File: config.mk
export PLATFORM = asap7
export DESIGN_NAME = broadcast_stream
export DESIGN_NICKNAME = d
export VERILOG_FILES = /design/src/rtl/broadcast_stream.sv
export SDC_FILE = /design/constraint.sdc
export NUM_CORES = 1
export LEC_CHECK = 0
export BUFFER_PORTS_ARGS = -buffer_cell BUFx2_ASAP7_75t_R
export CORE_MARGIN = 3
export CORE_UTILIZATION = 25
export CORNER = TC
export CTS_CLUSTER_SIZE = 30
export DETAILED_ROUTE_END_ITERATION = 12
export GPL_TIMING_DRIVEN = 0
export PLACE_DENSITY = 0.46
export SYNTH_ARGS = -nofsm -noshare
export SYNTH_HDL_FRONTEND = slang
export SYNTH_SLANG_ARGS = --single-unit
File: constraint.sdc
# times in ps, capacitances in fF
create_clock -name clk -period 530 [get_ports clk]
set_input_delay 26.5 -clock clk [delete_from_list [all_inputs] [get_ports clk]]
set_output_delay 26.5 -clock clk [all_outputs]
set_load 5 [all_outputs]
File: src/rtl/broadcast_stream.sv
// broadcast_stream: takes one reduced list per handshake (for example row sums
// or row maxima), replicates each element 2^STEPS times back to the full
// embedding length, and streams the result downstream in CHUNK_LEN-element beats.
//
// Optional feature macro: BROADCAST_SAT_EN
//   This macro only matters when W_OUT < W_IN.
//   Defined:   each element is clamped to the W_OUT signed range, and sat_out
//              flags every beat in which at least one lane was clamped.
//   Undefined: the low W_OUT bits are kept (two's-complement wrap), and
//              sat_out is tied to 0.
//
// State | meaning
// IDLE  | no vector held; ready for list_in
// SEND  | presenting beat beat_q of the held vector

`ifndef MAX_EMBEDDING_DIM
`define MAX_EMBEDDING_DIM 8
`endif
`ifndef INTEGER_WIDTH
`define INTEGER_WIDTH 4
`endif

module broadcast_stream #(
  parameter int STEPS      = 1,
  parameter int INPUT_LEN  = `MAX_EMBEDDING_DIM >> STEPS,
  parameter int OUTPUT_LEN = INPUT_LEN << STEPS,
  parameter int CHUNK_LEN  = OUTPUT_LEN >> 1,
  parameter int W_IN       = 2 * `INTEGER_WIDTH + STEPS,
  parameter int W_OUT      = 2 * `INTEGER_WIDTH,
  localparam int BEATS     = OUTPUT_LEN / CHUNK_LEN,
  localparam int BW        = (BEATS > 1) ? $clog2(BEATS) : 1
) (
  input  logic                            clk,
  input  logic                            rst,
  input  logic                            vld_in,
  output logic                            rdy_out,
  input  logic [INPUT_LEN-1:0][W_IN-1:0]  list_in,
  output logic                            vld_out,
  input  logic                            rdy_in,
  output logic [CHUNK_LEN-1:0][W_OUT-1:0] list_out,
  output logic [BW-1:0]                   beat_idx,
  output logic                            last_out,
  output logic                            sat_out
);

  localparam int IW = (INPUT_LEN > 1) ? $clog2(INPUT_LEN) : 1;
  localparam logic [BW-1:0] LAST_BEAT = BW'(BEATS - 1);
  localparam logic SINGLE_BEAT = (BEATS == 1);

  // Clamp bounds of the output element range, kept as int so that the
  // comparison does not depend on how W_IN relates to W_OUT.
  localparam int SAT_HI = (1 << (W_OUT - 1)) - 1;
  localparam int SAT_LO = -(1 << (W_OUT - 1));
`ifdef BROADCAST_SAT_EN
  localparam bit SAT_ACTIVE = (W_OUT < W_IN);
`else
  localparam bit SAT_ACTIVE = 1'b0;
`endif

  typedef enum logic {IDLE, SEND} state_t;

  state_t                         state_q;
  logic [INPUT_LEN-1:0][W_IN-1:0] vec_q;
  logic [BW-1:0]                  beat_q;
  logic [BW-1:0]                  beat_d;
  logic                           vld_q;
  logic                           last_q;
  logic                           beat_at_last;

  logic [IW-1:0]                  idx;
  logic signed [W_IN-1:0]         elem;

  assign beat_at_last = (beat_q == LAST_BEAT);
  assign beat_d       = beat_q + BW'(1);

  // Ready in IDLE, or when the final beat is leaving so that the next vector
  // follows with no bubble. This is a combinational path from rdy_in.
  always_comb begin
    rdy_out = (state_q == IDLE) || ((state_q == SEND) && rdy_in && beat_at_last);
  end

  // Control FSM: it holds the vector and the beat position and drives the
  // registered outputs.
  always_ff @(posedge clk or posedge rst) begin
    if (rst) begin
      state_q <= IDLE;
      vec_q   <= '0;
      beat_q  <= '0;
      vld_q   <= 1'b0;
      last_q  <= 1'b0;
    end else begin
      case (state_q)
        IDLE: begin
          if (vld_in) begin
            vec_q   <= list_in;
            beat_q  <= '0;
            vld_q   <= 1'b1;
            last_q  <= SINGLE_BEAT;
            state_q <= SEND;
          end
        end
        SEND: begin
          if (rdy_in) begin
            if (!beat_at_last) begin
              beat_q <= beat_d;
              last_q <= (beat_d == LAST_BEAT);
            end else if (vld_in) begin
              vec_q  <= list_in;
              beat_q <= '0;
              last_q <= SINGLE_BEAT;
            end else begin
              vld_q   <= 1'b0;
              last_q  <= 1'b0;
              state_q <= IDLE;
            end
          end
        end
        default: state_q <= IDLE;
      endcase
    end
  end

  // Beat datapath: lane j of beat b carries expanded element b*CHUNK_LEN+j,
  // which is source element (b*CHUNK_LEN+j) >> STEPS, converted to W_OUT bits.
  always_comb begin
    list_out = '0;
    sat_out  = 1'b0;
    idx      = '0;
    elem     = '0;
    for (int j = 0; j < CHUNK_LEN; j++) begin
      idx  = IW'((int'(beat_q) * CHUNK_LEN + j) >> STEPS);
      elem = vec_q[idx];
      if (SAT_ACTIVE && (int'(elem) > SAT_HI)) begin
        list_out[j] = W_OUT'(SAT_HI);
        sat_out     = 1'b1;
      end else if (SAT_ACTIVE && (int'(elem) < SAT_LO)) begin
        list_out[j] = W_OUT'(SAT_LO);
        sat_out     = 1'b1;
      end else begin
        // The size cast sign-extends when widening and wraps when narrowing.
        list_out[j] = W_OUT'(elem);
      end
    end
  end

  assign vld_out  = vld_q;
  assign beat_idx = beat_q;
  assign last_out = last_q;

endmodule
File: asap7_excerpts/config.mk
# Excerpt of asap7/config.mk
# A value set with ?= is a default, which the design's own settings replace.
export DONT_USE_CELLS          = *x1p*_ASAP7* *xp*_ASAP7*
export DONT_USE_CELLS          += SDF* ICG*
export MIN_ROUTING_LAYER       ?= M2
export MIN_CLK_ROUTING_LAYER   ?= M4
export MAX_ROUTING_LAYER       ?= M7
File: asap7_excerpts/tech.lef
# Excerpt of asap7/lef/asap7_tech_1x_201209.lef
LAYER M1
  TYPE ROUTING ;
  DIRECTION VERTICAL ;
  PITCH 0.036 ;
  WIDTH 0.018 ;
END M1
LAYER M2
  TYPE ROUTING ;
  DIRECTION HORIZONTAL ;
  WIDTH 0.018 ;
  PITCH 0.045 0.036 ;
END M2
LAYER M3
  TYPE ROUTING ;
  DIRECTION VERTICAL ;
  PITCH 0.036 ;
  WIDTH 0.018 ;
END M3
LAYER M4
  TYPE ROUTING ;
  DIRECTION HORIZONTAL ;
  PITCH 0.048 ;
  WIDTH 0.024 ;
END M4
LAYER M5
  TYPE ROUTING ;
  DIRECTION VERTICAL ;
  PITCH 0.048 ;
  WIDTH 0.024 ;
END M5
LAYER M6
  TYPE ROUTING ;
  DIRECTION HORIZONTAL ;
  PITCH 0.064 ;
  WIDTH 0.032 ;
END M6
LAYER M7
  TYPE ROUTING ;
  DIRECTION VERTICAL ;
  PITCH 0.064 ;
  WIDTH 0.032 ;
  TYPE ROUTING ;
  DIRECTION VERTICAL ;
END M7
# Excerpt of asap7/lef/asap7sc7p5t_28_R_1x_220121a.lef
SITE asap7sc7p5t
  CLASS CORE ;
  SIZE 0.054 BY 0.270 ;
END asap7sc7p5t
File: asap7_excerpts/setRC.tcl
# Excerpt of asap7/setRC.tcl
# Resistance in kohm and capacitance in fF, per um of wire. Final timing uses extracted values instead.
set_layer_rc -layer M2 -resistance 4.62311E-02 -capacitance 1.84542E-01
set_layer_rc -layer M3 -resistance 3.63251E-02 -capacitance 1.53955E-01
set_layer_rc -layer M4 -resistance 2.03083E-02 -capacitance 1.89434E-01
set_layer_rc -layer M5 -resistance 1.93005E-02 -capacitance 1.71593E-01
set_layer_rc -layer M6 -resistance 1.18619E-02 -capacitance 1.76146E-01
set_layer_rc -layer M7 -resistance 1.25311E-02 -capacitance 1.47030E-01
set_wire_rc -signal -resistance 3.23151E-02 -capacitance 1.73323E-01
set_wire_rc -clock -resistance 5.13971E-02 -capacitance 1.44549E-01
File: asap7_excerpts/cells.lib
/* Parts of the Liberty data used for synthesis and timing (excerpt, values as in the source). It
   holds, for a selection of cell families, the type with the most instances after synthesis of the
   first run. Some cells of the worst setup path after synthesis of the first run are included.
   Delay tables are given for some arcs of that path, cut to the rows and columns near its slews and
   loads. Further tables are examples, with their first few index points only. All files have the
   units and conditions of the first. Everything else is left out. */
/* asap7/lib/NLDM/asap7sc7p5t_AO_RVT_TT_nldm_211120.lib.gz */
library (asap7sc7p5t_AO_RVT_TT_nldm_211120) {
  delay_model : table_lookup;
  capacitive_load_unit (1,ff);
  leakage_power_unit : "1pW";
  time_unit : "1ps";
  voltage_unit : "1V";
  nom_temperature : 25;
  nom_voltage : 0.7;
  operating_conditions (PVT_0P7V_25C) {
    process : 1;
    temperature : 25;
    voltage : 0.7;
  }
  lu_table_template (delay_template_7x7_x1) {
    variable_1 : input_net_transition;
    variable_2 : total_output_net_capacitance;
  }
  power_lut_template (power_template_7x7_x1) {
    variable_1 : input_transition_time;
    variable_2 : total_output_net_capacitance;
  }
  cell (AOI211x1_ASAP7_75t_R) {
    area : 0.17496;
    leakage_power () {
      value : 89.8689;
    }
    pin (Y) {
      direction : output;
      function : "(!A1 * !B * !C) + (!A2 * !B * !C)";
      internal_power () {
        related_pin : "C";
        when : "(!A1 * !A2 * !B)";
        rise_power (power_template_7x7_x1) {
          index_1 ("5, 10, 20");
          index_2 ("0.72, 1.44");
          values ( \
            "0.226065, 0.229032", \
            "0.220536, 0.223399", \
            "0.21596, 0.219048" \
          );
        }
      }
    }
    pin (A1) {
      direction : input;
      capacitance : 0.821352;
    }
    pin (A2) {
      direction : input;
      capacitance : 0.905058;
    }
    pin (B) {
      direction : input;
      capacitance : 0.880672;
    }
    pin (C) {
      direction : input;
      capacitance : 0.96419;
    }
  }
  cell (AOI21x1_ASAP7_75t_R) {
    area : 0.11664;
    pin (Y) {
      direction : output;
      function : "(!A1 * !B) + (!A2 * !B)";
      timing () {
        related_pin : "A1";
        timing_sense : negative_unate;
        timing_type : combinational;
        cell_fall (delay_template_7x7_x1) {
          index_1 ("40, 80");
          index_2 ("2.88, 5.76");
          values ( \
            "25.0564, 34.2292", \
            "32.6864, 45.0458" \
          );
        }
      }
    }
    pin (A1) {
      direction : input;
      capacitance : 1.11252;
    }
    pin (A2) {
      direction : input;
      capacitance : 0.963289;
    }
    pin (B) {
      direction : input;
      capacitance : 1.13437;
    }
  }
}
/* asap7/lib/NLDM/asap7sc7p5t_INVBUF_RVT_TT_nldm_220122.lib.gz */
library (asap7sc7p5t_INVBUF_RVT_TT_nldm_211120) {
  lu_table_template (delay_template_7x7_x1) {
    variable_1 : input_net_transition;
    variable_2 : total_output_net_capacitance;
  }
  cell (BUFx2_ASAP7_75t_R) {
    area : 0.0729;
    pin (Y) {
      direction : output;
      function : "A";
      timing () {
        related_pin : "A";
        timing_sense : positive_unate;
        timing_type : combinational;
        cell_fall (delay_template_7x7_x1) {
          index_1 ("40, 80");
          index_2 ("2.88, 5.76");
          values ( \
            "33.4216, 38.7057", \
            "42.5447, 48.1008" \
          );
        }
      }
    }
    pin (A) {
      direction : input;
      capacitance : 0.534279;
    }
  }
  cell (BUFx3_ASAP7_75t_R) {
    area : 0.08748;
    pin (Y) {
      direction : output;
      function : "A";
      timing () {
        related_pin : "A";
        timing_sense : positive_unate;
        timing_type : combinational;
        cell_rise (delay_template_7x7_x1) {
          index_1 ("10, 20, 40");
          index_2 ("2.88, 5.76, 11.52, 23.04, 46.08");
          values ( \
            "19.5031, 23.7218, 31.6066, 46.9681, 77.5072", \
            "22.7706, 26.961, 34.7612, 50.1283, 80.6707", \
            "28.069, 32.3295, 40.228, 55.5787, 85.9752" \
          );
        }
      }
    }
    pin (A) {
      direction : input;
      capacitance : 0.62959;
    }
  }
  cell (INVx2_ASAP7_75t_R) {
    area : 0.05832;
    pin (Y) {
      direction : output;
      function : "!A";
      timing () {
        related_pin : "A";
        timing_sense : negative_unate;
        timing_type : combinational;
        cell_rise (delay_template_7x7_x1) {
          index_1 ("40, 80");
          index_2 ("1.44, 2.88, 5.76");
          values ( \
            "14.8689, 20.0835, 27.8112", \
            "20.0249, 27.2426, 38.1003" \
          );
        }
      }
    }
    pin (A) {
      direction : input;
      capacitance : 1.19281;
    }
  }
}
/* asap7/lib/NLDM/asap7sc7p5t_SEQ_RVT_TT_nldm_220123.lib */
library (asap7sc7p5t_SEQ_RVT_TT_nldm_220123) {
  lu_table_template (delay_template_7x7) {
    variable_1 : input_net_transition;
    variable_2 : total_output_net_capacitance;
  }
  power_lut_template (passive_power_template_7x1) {
    variable_1 : input_transition_time;
  }
  cell (DFFASRHQNx1_ASAP7_75t_R) {
    area : 0.37908;
    leakage_power () {
      value : 288.555;
    }
    pin (QN) {
      direction : output;
      function : "IQN";
      timing () {
        related_pin : "CLK";
        timing_sense : non_unate;
        timing_type : rising_edge;
        cell_fall (delay_template_7x7) {
          index_1 ("5, 10, 20");
          index_2 ("1.44, 2.88, 5.76");
          values ( \
            "58.133, 67.2161, 80.6453", \
            "59.8579, 68.9454, 82.3745", \
            "63.2169, 72.3062, 85.7377" \
          );
        }
      }
    }
    pin (CLK) {
      direction : input;
      capacitance : 0.462899;
      internal_power () {
        when : "(!D * !RESETN * !SETN * !QN)";
        rise_power (passive_power_template_7x1) {
          index_1 ("5, 10");
          values ( \
            "0.267014, 0.264108" \
          );
        }
      }
    }
    pin (D) {
      direction : input;
      capacitance : 0.561679;
    }
    pin (RESETN) {
      direction : input;
      capacitance : 0.73979;
    }
    pin (SETN) {
      direction : input;
      capacitance : 1.07945;
    }
    ff (IQN,IQNN) {
      clear : "!SETN";
      clocked_on : "CLK";
      next_state : "!D";
      preset : "!RESETN";
    }
  }
}
/* asap7/lib/NLDM/asap7sc7p5t_SIMPLE_RVT_TT_nldm_211120.lib.gz */
library (asap7sc7p5t_SIMPLE_RVT_TT_nldm_211120) {
  cell (AND2x2_ASAP7_75t_R) {
    area : 0.08748;
    leakage_power () {
      value : 149.786;
    }
    pin (Y) {
      direction : output;
      function : "(A * B)";
    }
    pin (A) {
      direction : input;
      capacitance : 0.483326;
    }
    pin (B) {
      direction : input;
      capacitance : 0.526322;
    }
  }
}
Use of the excerpt's cells after synthesis of the first run.
Cells by type: AND2x2 (count 50, area of all instances 4.374 um^2); DFFASRHQNx1 (count 36, area of all instances 13.647 um^2); AOI211x1 (count 32, area of all instances 5.599 um^2); BUFx2 (count 31, area of all instances 2.260 um^2); AOI21x1 (count 16, area of all instances 1.866 um^2); BUFx3 (count 3, area of all instances 0.262 um^2); INVx2 (count 3, area of all instances 0.175 um^2); types not in the excerpt (12) (count 87, area of all instances 8.617 um^2); all cells (count 258, area of all instances 36.800 um^2).

Cell delays on the worst setup path before layout of the first run. Ideal clock, no wire load.

Path kind: register -> output. Launch clock arrival: 0.0 ps.

Arcs: DFFASRHQNx1 (timing arc CLK->QN, edge in and out rise->fall, input slew 0.0 ps, fanout 6, load capacitance 3.86 fF, arc delay 70.1 ps); INVx2 (timing arc A->Y, edge in and out fall->rise, input slew 44.4 ps, fanout 2, load capacitance 1.19 fF, arc delay 14.5 ps); BUFx3 (timing arc A->Y, edge in and out rise->rise, input slew 16.2 ps, fanout 10, load capacitance 9.87 fF, arc delay 31.3 ps); BUFx3 (timing arc A->Y, edge in and out rise->rise, input slew 32.8 ps, fanout 10, load capacitance 14.75 fF, arc delay 42.6 ps); AOI21x1 (timing arc A1->Y, edge in and out rise->fall, input slew 47.2 ps, fanout 2, load capacitance 5.53 fF, arc delay 35.4 ps); BUFx2 (timing arc A->Y, edge in and out fall->fall, input slew 45.5 ps, fanout 1, load capacitance 5.00 fF, arc delay 38.6 ps).

Arrival time: 232.5 ps. Required time: 503.5 ps. Setup slack: 271.0 ps.

==> results of run 1 <==
==> placed cells by master, fill, tap and decap left out, types with 4 or more instances in the layout <==
cell type / instances
AOI21x1: 16
AOI211x1: 32
AND2x2: 50
NOR2x1: 32
AO21x1: 4
TIEHIx1: 36
BUFx4f: 4
BUFx4: 5
INVx1: 4
BUFx6f: 4
OA211x2: 32
BUFx2: 137
DFFASRHQNx1: 36
==> worst max-delay path, cell delays in order (launching register included) <==
cell and delay (ps):
DFFASRHQNx1 79, INVx2 17, BUFx3 35, BUFx3 41, AOI21x1 19, BUFx2 23, BUFx2 26
==> registers in the layout, indices dropped and copies added, names as in the netlist <==
register / count
beat_idx: 1
state_q: 1
vec_q: 32
vld_out: 1
last_out: 1
==> power by group <==
part	internal (µW)	leakage (µW)	switching (µW)
registers	136	0.00628	33.7
logic	186	0.0239	237
clock network	27.0	0.000972	27.6
==> what timing repair did <==
item                                   CTS  global route
endpoints found under the hold margin   42             0
hold buffers                            33             0
setup endpoints to repair                0             0
==> layer usage <==
metal	share of wire	global-route usage
M7	0	0
M6	0	0
M5	0.055	0.0131
M4	0.13	0.0259
M3	0.43	0.0736
M2	0.39	0.0877
==> area by class of cell <==
type                    count  area [µm²]  share of cell area
multi-input cells         172        19.3               0.388
flip-flops and latches     36        13.6               0.275
repair buffers            106        7.93               0.160
plain buffers              41        3.43              0.0690
well taps                  88        2.57              0.0517
tie cells                  37        1.62              0.0326
clock buffers               8       0.831              0.0167
inverters                   7       0.350             0.00705
==> kinds of logic after synthesis <==
kind of cell           after synthesis
and+or+nand+nor                     87
AOI/OAI and AO/OA                   85
other                                2
DFF                                 36
buffers and inverters               48
==> per-stage QoR <==
step / hold WS [ps] / total power, µW
floorplan: 40.0 / 493
global placement: 58.6 / 596
detailed placement: 53.3 / 599
CTS: 5.24 / 657
global route: 6.30 / 678
finish: 5.40 / 648
==> path summary, 6_finish.rpt <==
check                               start      endpoint  slack [ps]  cells past startpoint
worst min register to register  vec_q[10]     vec_q[10]          74                      2
min in group clk                   rdy_in      last_out           7                      3
max in group asynchronous             rst      last_out         419                      5
worst max register to register    state_q     vec_q[32]         314                      4
worst min-delay path                  rst     vec_q[10]           5                      3
worst max-delay path             beat_idx  list_out[31]         198                      6
==> metrics.yaml, run 1 <==
outcome:
  status: "completed"
clock_network:
  ctsLongestPathBuffers: 2
  cts_tree: "built"
  cts_setup_buffers: 0
  numCtsBuffers: 5
  htreeDepth: 2
  clk_pin_slew_ps: 24
  cts.sink_count: 36
  cts_root_buf: "BUFx4"
  ctsResizeCount: 0
  clk_latency_ps: 56
logic_synthesis:
  synth_comb_area_leader: "compound AO/OA/AOI/OAI gates"
  async_flop_share: 1.00
  yosysSeqAreaShare: 0.371
  ys_warn_count: 1
  synth_top_cell_area_share: 0.371
  synth_fa_ha_area_frac: 0
  synth_top_area_cell: "DFFASRHQNx1"
  synth.avg_cell_area_um2: 0.143
  yosys.cell_types.count: 19
  ys_top_cells_by_count: "AND2x2 (50), DFFASRHQNx1 (36), AOI211x1 (32), NOR2x1 (32), OA211x2 (32)"
  yosys.area_share.xor_xnor: 0
  synth_compound_area_frac: 0.317
  ys.flop_type: "DFFASRHQNx1"
  synth-simple-area-share: 0.207
  syn_area_um2: 36.8
  yosysMostFrequentCell: "AND2x2"
  postSynthCellCount: 258
  ys_top_cells_by_area: "DFFASRHQNx1 (37%), AOI211x1 (15%), AND2x2 (12%)"
  ys_ff_latch: 36
drt:
  drt-initial-drc-count: 41
  wl_per_cell_um: 2.23
  wl_m2_um: 431
  drt-total-wl_um: 1100
  via_count: 2961
  postRouteAntennaNets: 0
  m4_length_um: 140
  m3_length_um: 470
  first_pass_iters: 2
  via_per_inst: 5.98
  drcViolationCount: 0
sta:
  hold_viol: 0
  slew_headroom: 0.673
  rsz0062_at_grt: "false"
  tns_ps: 0
  worstMarginPinSlew_ps: 105
  finalClockSkew_ps: 2.33
  fin_ws_ps: 198
  fmax_ghz: 3.01
  slew_viol_final: 0
  finalSetupViolations: 0
  finalCriticalPeriod_ps: 332
  period_share: 0.626
global_route:
  overflow: 0
  grt_pass1_wl_um: 1670
  grt_max_degree: 15
  first_global_vias: 2972
  grt_use_total: 0.0408
die:
  ios: 77
  core_area_um2: 144
  row_count: 44
  initial_core_util: 0.256
  fp.dieW_um: 18.1
  die_h_um: 18.1
  dieArea_um2: 329
layout:
  utilization: 0.346
  num-fill-cells: 744
  synthToLayoutAreaGrowth_pct: 34.9
  fin_cells: 495
  nets: 446
  drive_above_1_share: 0.590
  num_antenna_cells: 0
  design_area_um2: 49.7
run:
  max_cap_violations: 0
setup_path:
  cp-end-kind: "output port"
  startpoint_type: "flop"
  criticalPathCategory: "flop to output port"
  worst-endpoint-required_ps: 503
  cp.arrival_ps: 305
  critPathMaxFanout: 10
power_and_ir_drop:
  ir_drop_uv: 1840
  p_leak_uw: 0.0311
  power_density_nw_per_um2: 13000
placement:
  io_buffers: 71
  dpl_cell_area_um2: 46.4
  placedCellCount: 454
  pre_cts_ws_ps: 263
  hpwl_um: 857
  gp_congestion: 0.501
hold_path:
  hold_class: "input port to asynchronous set/reset pin"
No activity file was read; power rests on OpenSTA's default activity.
==> run 2: changes to the inputs <==
Clock period 530 ps to 340 ps, I/O delays scaled along.
==> metrics.yaml, run 2 (synthesis results as in run 1) <==
setup_path:
  critPathMaxFanout: 10  # unchanged
  worst-endpoint-required_ps: 323  # was 503 ps
  startpoint_type: "flop"  # unchanged
  cp_slowest_cell: "DFFASRHQNx1"  # unchanged
  path_depth: 6  # unchanged
  cp-end-kind: "output port"  # unchanged
  cp.arrival_ps: 306  # was 305 ps
  cp_num_buf_inv: 5  # unchanged
  critPathMaxStageDelay_ps: 79  # about the same
  criticalPathCategory: "flop to output port"  # unchanged
  cp_cell_sequence: "INVx2 > BUFx3 > BUFx3 > AOI21x1 > BUFx2 > BUFx2"  # unchanged
  crit_family: "buffers and inverters"  # unchanged
  r2r_cells: 4  # unchanged
sta:
  hold_slack_ps: 1.31  # was 5.40 ps
  slew_headroom: 0.673  # about the same
  hold_viol: 0  # unchanged
  finalCriticalPeriod_ps: 322
  worstMarginPinSlew_ps: 105  # about the same
  tns_ps: 0  # unchanged
  fmax_ghz: 3.10
  fin_ws_ps: 17.5  # was 198 ps
  slew_viol_final: 0  # unchanged
  finalClockSkew_ps: 2.30  # was 2.33 ps
  rsz0062_at_grt: "false"  # unchanged
  period_share: 0.949
  finalSetupViolations: 0  # unchanged
placement:
  hpwl_um: 857  # unchanged
  gp_congestion: 0.501  # unchanged
  pre_cts_ws_ps: 82.2  # was 263 ps
  placedCellCount: 454  # unchanged
  io_buffers: 71  # unchanged
global_route:
  overflow: 0  # unchanged
  first_global_vias: 2981  # was 2,972
  grt_use_total: 0.0410  # was 0.0408
  grt_max_degree: 15  # unchanged
  grt_pass1_wl_um: 1680  # was 1670 µm
layout:
  drive_above_1_share: 0.593  # was 0.590
  num-fill-cells: 743  # was 744
  synthToLayoutAreaGrowth_pct: 35.5  # was 34.9%
  largest_reg_flops: 32  # unchanged
  multi_input_area_um2: 19.3  # unchanged
  layout_commonest_cell: "BUFx2"  # unchanged
  ff_latch_area_um2: 13.6  # unchanged
  nets: 449  # was 446
  utilization: 0.347  # was 0.346
  num_antenna_cells: 0  # unchanged
  regMostFlops: "vec_q"  # unchanged
  final_cell_mix: "BUFx2 (140), AND2x2 (50), DFFASRHQNx1 (36), TIEHIx1 (36)"  # was BUFx2 (137), AND2x2 (50), DFFASRHQNx1 (36), TIEHIx1 (36)
  fin_cells: 498  # was 495
clock_network:
  ctsLongestPathBuffers: 2  # unchanged
  clk_pin_slew_ps: 24  # about the same
  numCtsBuffers: 5  # unchanged
  cts_setup_buffers: 0  # unchanged
  cts.sink_count: 36  # unchanged
  cts_tree: "built"  # unchanged
  ctsResizeCount: 0  # unchanged
  clk_latency_ps: 56  # about the same
  cts_root_buf: "BUFx4"  # unchanged
  htreeDepth: 2  # unchanged
drt:
  via_count: 2967  # was 2,961
  drt-total-wl_um: 1100  # unchanged
  first_pass_iters: 2  # unchanged
  postRouteAntennaNets: 0  # unchanged
  drcViolationCount: 0  # unchanged
  drt-initial-drc-count: 36  # was 41
  wl_per_cell_um: 2.21  # was 2.23 µm
  via_per_inst: 5.96  # was 5.98
power_and_ir_drop:
  ir_drop_uv: 2870  # was 1840 µV
  power_density_nw_per_um2: 20300  # was 13,000 nW/µm²
  p_leak_uw: 0.0313  # was 0.0311 µW
die:
  die_h_um: 18.1  # unchanged
  initial_core_util: 0.256  # unchanged
  ios: 77  # unchanged
  core_area_um2: 144  # unchanged
  row_count: 44  # unchanged
  fp.dieW_um: 18.1  # unchanged
  dieArea_um2: 329  # unchanged
run:
  max_cap_violations: 0  # unchanged
hold_path:
  hold_class: "input port to flop"  # was input port to asynchronous set/reset pin
  hold_path_depth: 4
outcome:
  status: "completed"  # unchanged
-- run 2: changes by cell type in the layout (fill, tap and decap cells not counted) --
cell   delta
BUFx2     +3
-- run 2: cell type report --
cell class	instances	area share
multi-input combinational	172	0.387
sequential	36	0.274
timing repair buffer	109	0.163
buffer	41	0.0687
tap	88	0.0514
tie	37	0.0324
clock buffer	8	0.0167
inverter	7	0.00702
-- run 2: power by group --
group	switching (µW)	total (µW)	internal (µW)
combinational	370	660	290
clock	43.0	85.2	42.1
sequential	52.3	265	213
-- run 2: timing repair --
item                                    4_1_cts  5_1_grt
hold endpoints to repair                     45        0
endpoints found under the setup margin        0        0
hold buffers                                 36        0
-- run 2: per-stage QoR --
| step | instance area (µm²) | total power [µW] |
|---|---|---|
| 3_5_place_dp | 46.4 | 934 |
| 6_report | 49.9 | 1010 |
| 2_1_floorplan | 38.3 | 768 |
| 5_1_grt | 49.9 | 1060 |
| 3_3_place_gp | 46.1 | 929 |
| 4_1_cts | 49.9 | 1030 |
-- run 2: worst paths after layout --
kind	from	slack [ps]	endpoint
max	beat_idx	18	list_out[31]
max in group asynchronous	rst	221	last_out
max reg2reg	state_q	125	vec_q[32]
min reg2reg	vec_q[10]	74	vec_q[10]
min	list_in[23]	1	vec_q[23]
min in group asynchronous	rst	13	vec_q[10]
-- run 2: per-layer routing --
metal  share of wire  track usage  wire length, µm  vias to the layer above
M3              0.43       0.0738              473                      140
M5             0.055       0.0131               61                        0
M2              0.39       0.0885              433                     1647
M7                 0            0                0                        -
M4              0.12       0.0255              134                       38
M6                 0            0                0                        0
M1                 -            -                -                     1142
-- run 2: tightest hold or removal path, stage by stage --
cell and delay [ps]:
BUFx2 15, BUFx2 18, NOR2x1 10, AOI211x1 16
==> run 3: changes to the inputs <==
Settings changed: CORE_ASPECT_RATIO set to 1.4.
==> metrics.yaml, run 3 (synthesis results as in run 1) <==
setup_path:
  criticalPathCategory: "flop to output port"  # unchanged
  startpoint_type: "flop"  # unchanged
  cp.arrival_ps: 304  # was 306 ps
  cp-end-kind: "output port"  # unchanged
  worst-endpoint-required_ps: 323  # about the same
  rrSetupSlack_ps: 131  # was 125 ps
  critPathMaxFanout: 10  # unchanged
drt:
  drt-total-wl_um: 1090  # was 1100 µm
  via_count: 2902  # was 2,967
  wl_per_cell_um: 2.12  # was 2.21 µm
  via_per_inst: 5.63  # was 5.96
  drt-initial-drc-count: 40  # was 36
  postRouteAntennaNets: 0  # unchanged
  drcViolationCount: 0  # unchanged
  first_pass_iters: 2  # unchanged
layout:
  synthToLayoutAreaGrowth_pct: 37.1  # was 35.5%
  num_antenna_cells: 0  # unchanged
  utilization: 0.352  # was 0.347
  multi_input_area_um2: 19.3  # unchanged
  layout_commonest_cell: "BUFx2"  # unchanged
  nets: 451  # was 449
  final_cell_mix: "BUFx2 (140), AND2x2 (50), DFFASRHQNx1 (36), TIEHIx1 (36)"  # unchanged
  num-fill-cells: 784  # was 743
  drive_above_1_share: 0.594  # was 0.593
  regMostFlops: "vec_q"  # unchanged
  largest_reg_flops: 32  # unchanged
  ff_latch_area_um2: 13.6  # unchanged
  design_area_um2: 50.5  # was 49.9 µm²
clock_network:
  cts_setup_buffers: 0  # unchanged
  cts_root_buf: "BUFx4"  # unchanged
  ctsLongestPathBuffers: 2  # unchanged
  cts_tree: "built"  # unchanged
  numCtsBuffers: 5  # unchanged
  clk_latency_ps: 55  # was 56 ps
  clk_pin_slew_ps: 23  # was 24 ps
  cts.sink_count: 36  # unchanged
  htreeDepth: 2  # unchanged
die:
  initial_core_util: 0.257  # was 0.256
  die_h_um: 20.4  # was 18.1 µm
  core_area_um2: 143  # was 144 µm²
  dieArea_um2: 331  # was 329 µm²
  fp.dieW_um: 16.3  # was 18.1 µm
  ios: 77  # unchanged
  row_count: 52  # was 44
global_route:
  grt_pass1_wl_um: 1670  # was 1680 µm
  grt_max_degree: 14  # was 15
  grt_use_total: 0.0408  # was 0.0410
  first_global_vias: 2998  # was 2,981
  overflow: 0  # unchanged
sta:
  rsz0062_at_grt: "false"  # unchanged
  slew_viol_final: 0  # unchanged
  finalCriticalPeriod_ps: 321  # was 322 ps
  period_share: 0.944  # was 0.949
  fmax_ghz: 3.11  # was 3.10 GHz
  tns_ps: 0  # unchanged
  finalClockSkew_ps: 3.80  # was 2.30 ps
  hold_slack_ps: 2.43  # was 1.31 ps
  finalSetupViolations: 0  # unchanged
  fin_ws_ps: 18.9  # was 17.5 ps
  hold_viol: 0  # unchanged
  worstMarginPinSlew_ps: 55.0  # was 105 ps
  slew_headroom: 0.828  # was 0.673
hold_path:
  hold_class: "input port to flop"  # unchanged
placement:
  io_buffers: 71  # unchanged
  pre_cts_ws_ps: 81.3  # was 82.2 ps
  gp_congestion: 0.539  # was 0.501
  hpwl_um: 876  # was 857 µm
  dpl_cell_area_um2: 47.0  # was 46.4 µm²
outcome:
  status: "completed"  # unchanged
power_and_ir_drop:
  ir_drop_uv: 6540  # was 2870 µV
  power_density_nw_per_um2: 20000  # was 20,300 nW/µm²
  p_leak_uw: 0.0315  # was 0.0313 µW
run:
  max_cap_violations: 0  # unchanged
## run 3: power by group
part	switching, µW	internal, µW	total (µW)
sequential	52.6	213	265
combinational	369	291	659
clock	41.6	41.8	83.4
total	463	545	1010
## run 3: stage by stage
stage,instances,power [µW]
after global routing,515,1060
after global placement,468,930
after floorplan,293,768
after detailed placement,471,937
final,515,1010
after CTS,515,1030
## run 3: cell type report
type                       count  share of cell area
tap                          104              0.0601
buffer                        41              0.0679
sequential                    36               0.270
inverter                       7             0.00693
timing repair buffer         111               0.165
tie                           37              0.0321
multi-input combinational    172               0.382
clock buffer                   7              0.0156
## run 3: final timing paths
kind | startpoint | endpoint | cells past startpoint
min | list_in[5] | vec_q[5] | 4
min reg2reg | vec_q[16] | vec_q[16] | 2
max | beat_idx | list_out[30] | 6
max reg2reg | state_q | vec_q[24] | 4
min in group asynchronous | rst | vec_q[33] | 5
max in group asynchronous | rst | vec_q[4] | 7
## run 3: timing repair
action                                 in CTS  in global routing
hold buffers                               37                  0
setup endpoints to repair                   0                  0
gates resized for setup                     0                  0
endpoints found under the hold margin      50                  0
## run 3: routing by layer
layer / track usage / vias to the layer above / wire length (µm)
M1: - / 1145 / -
M2: 0.0767 / 1592 / 379
M3: 0.0792 / 124 / 507
M4: 0.0250 / 41 / 127
M5: 0.0193 / 0 / 77
M6: 0 / 0 / 0
M7: 0 / - / 0
## run 3: critical path, stage by stage (launching register included)
cell	delay (ps)
DFFASRHQNx1	81
INVx2	17
BUFx3	34
BUFx3	41
AOI21x1	19
BUFx2	23
BUFx2	26
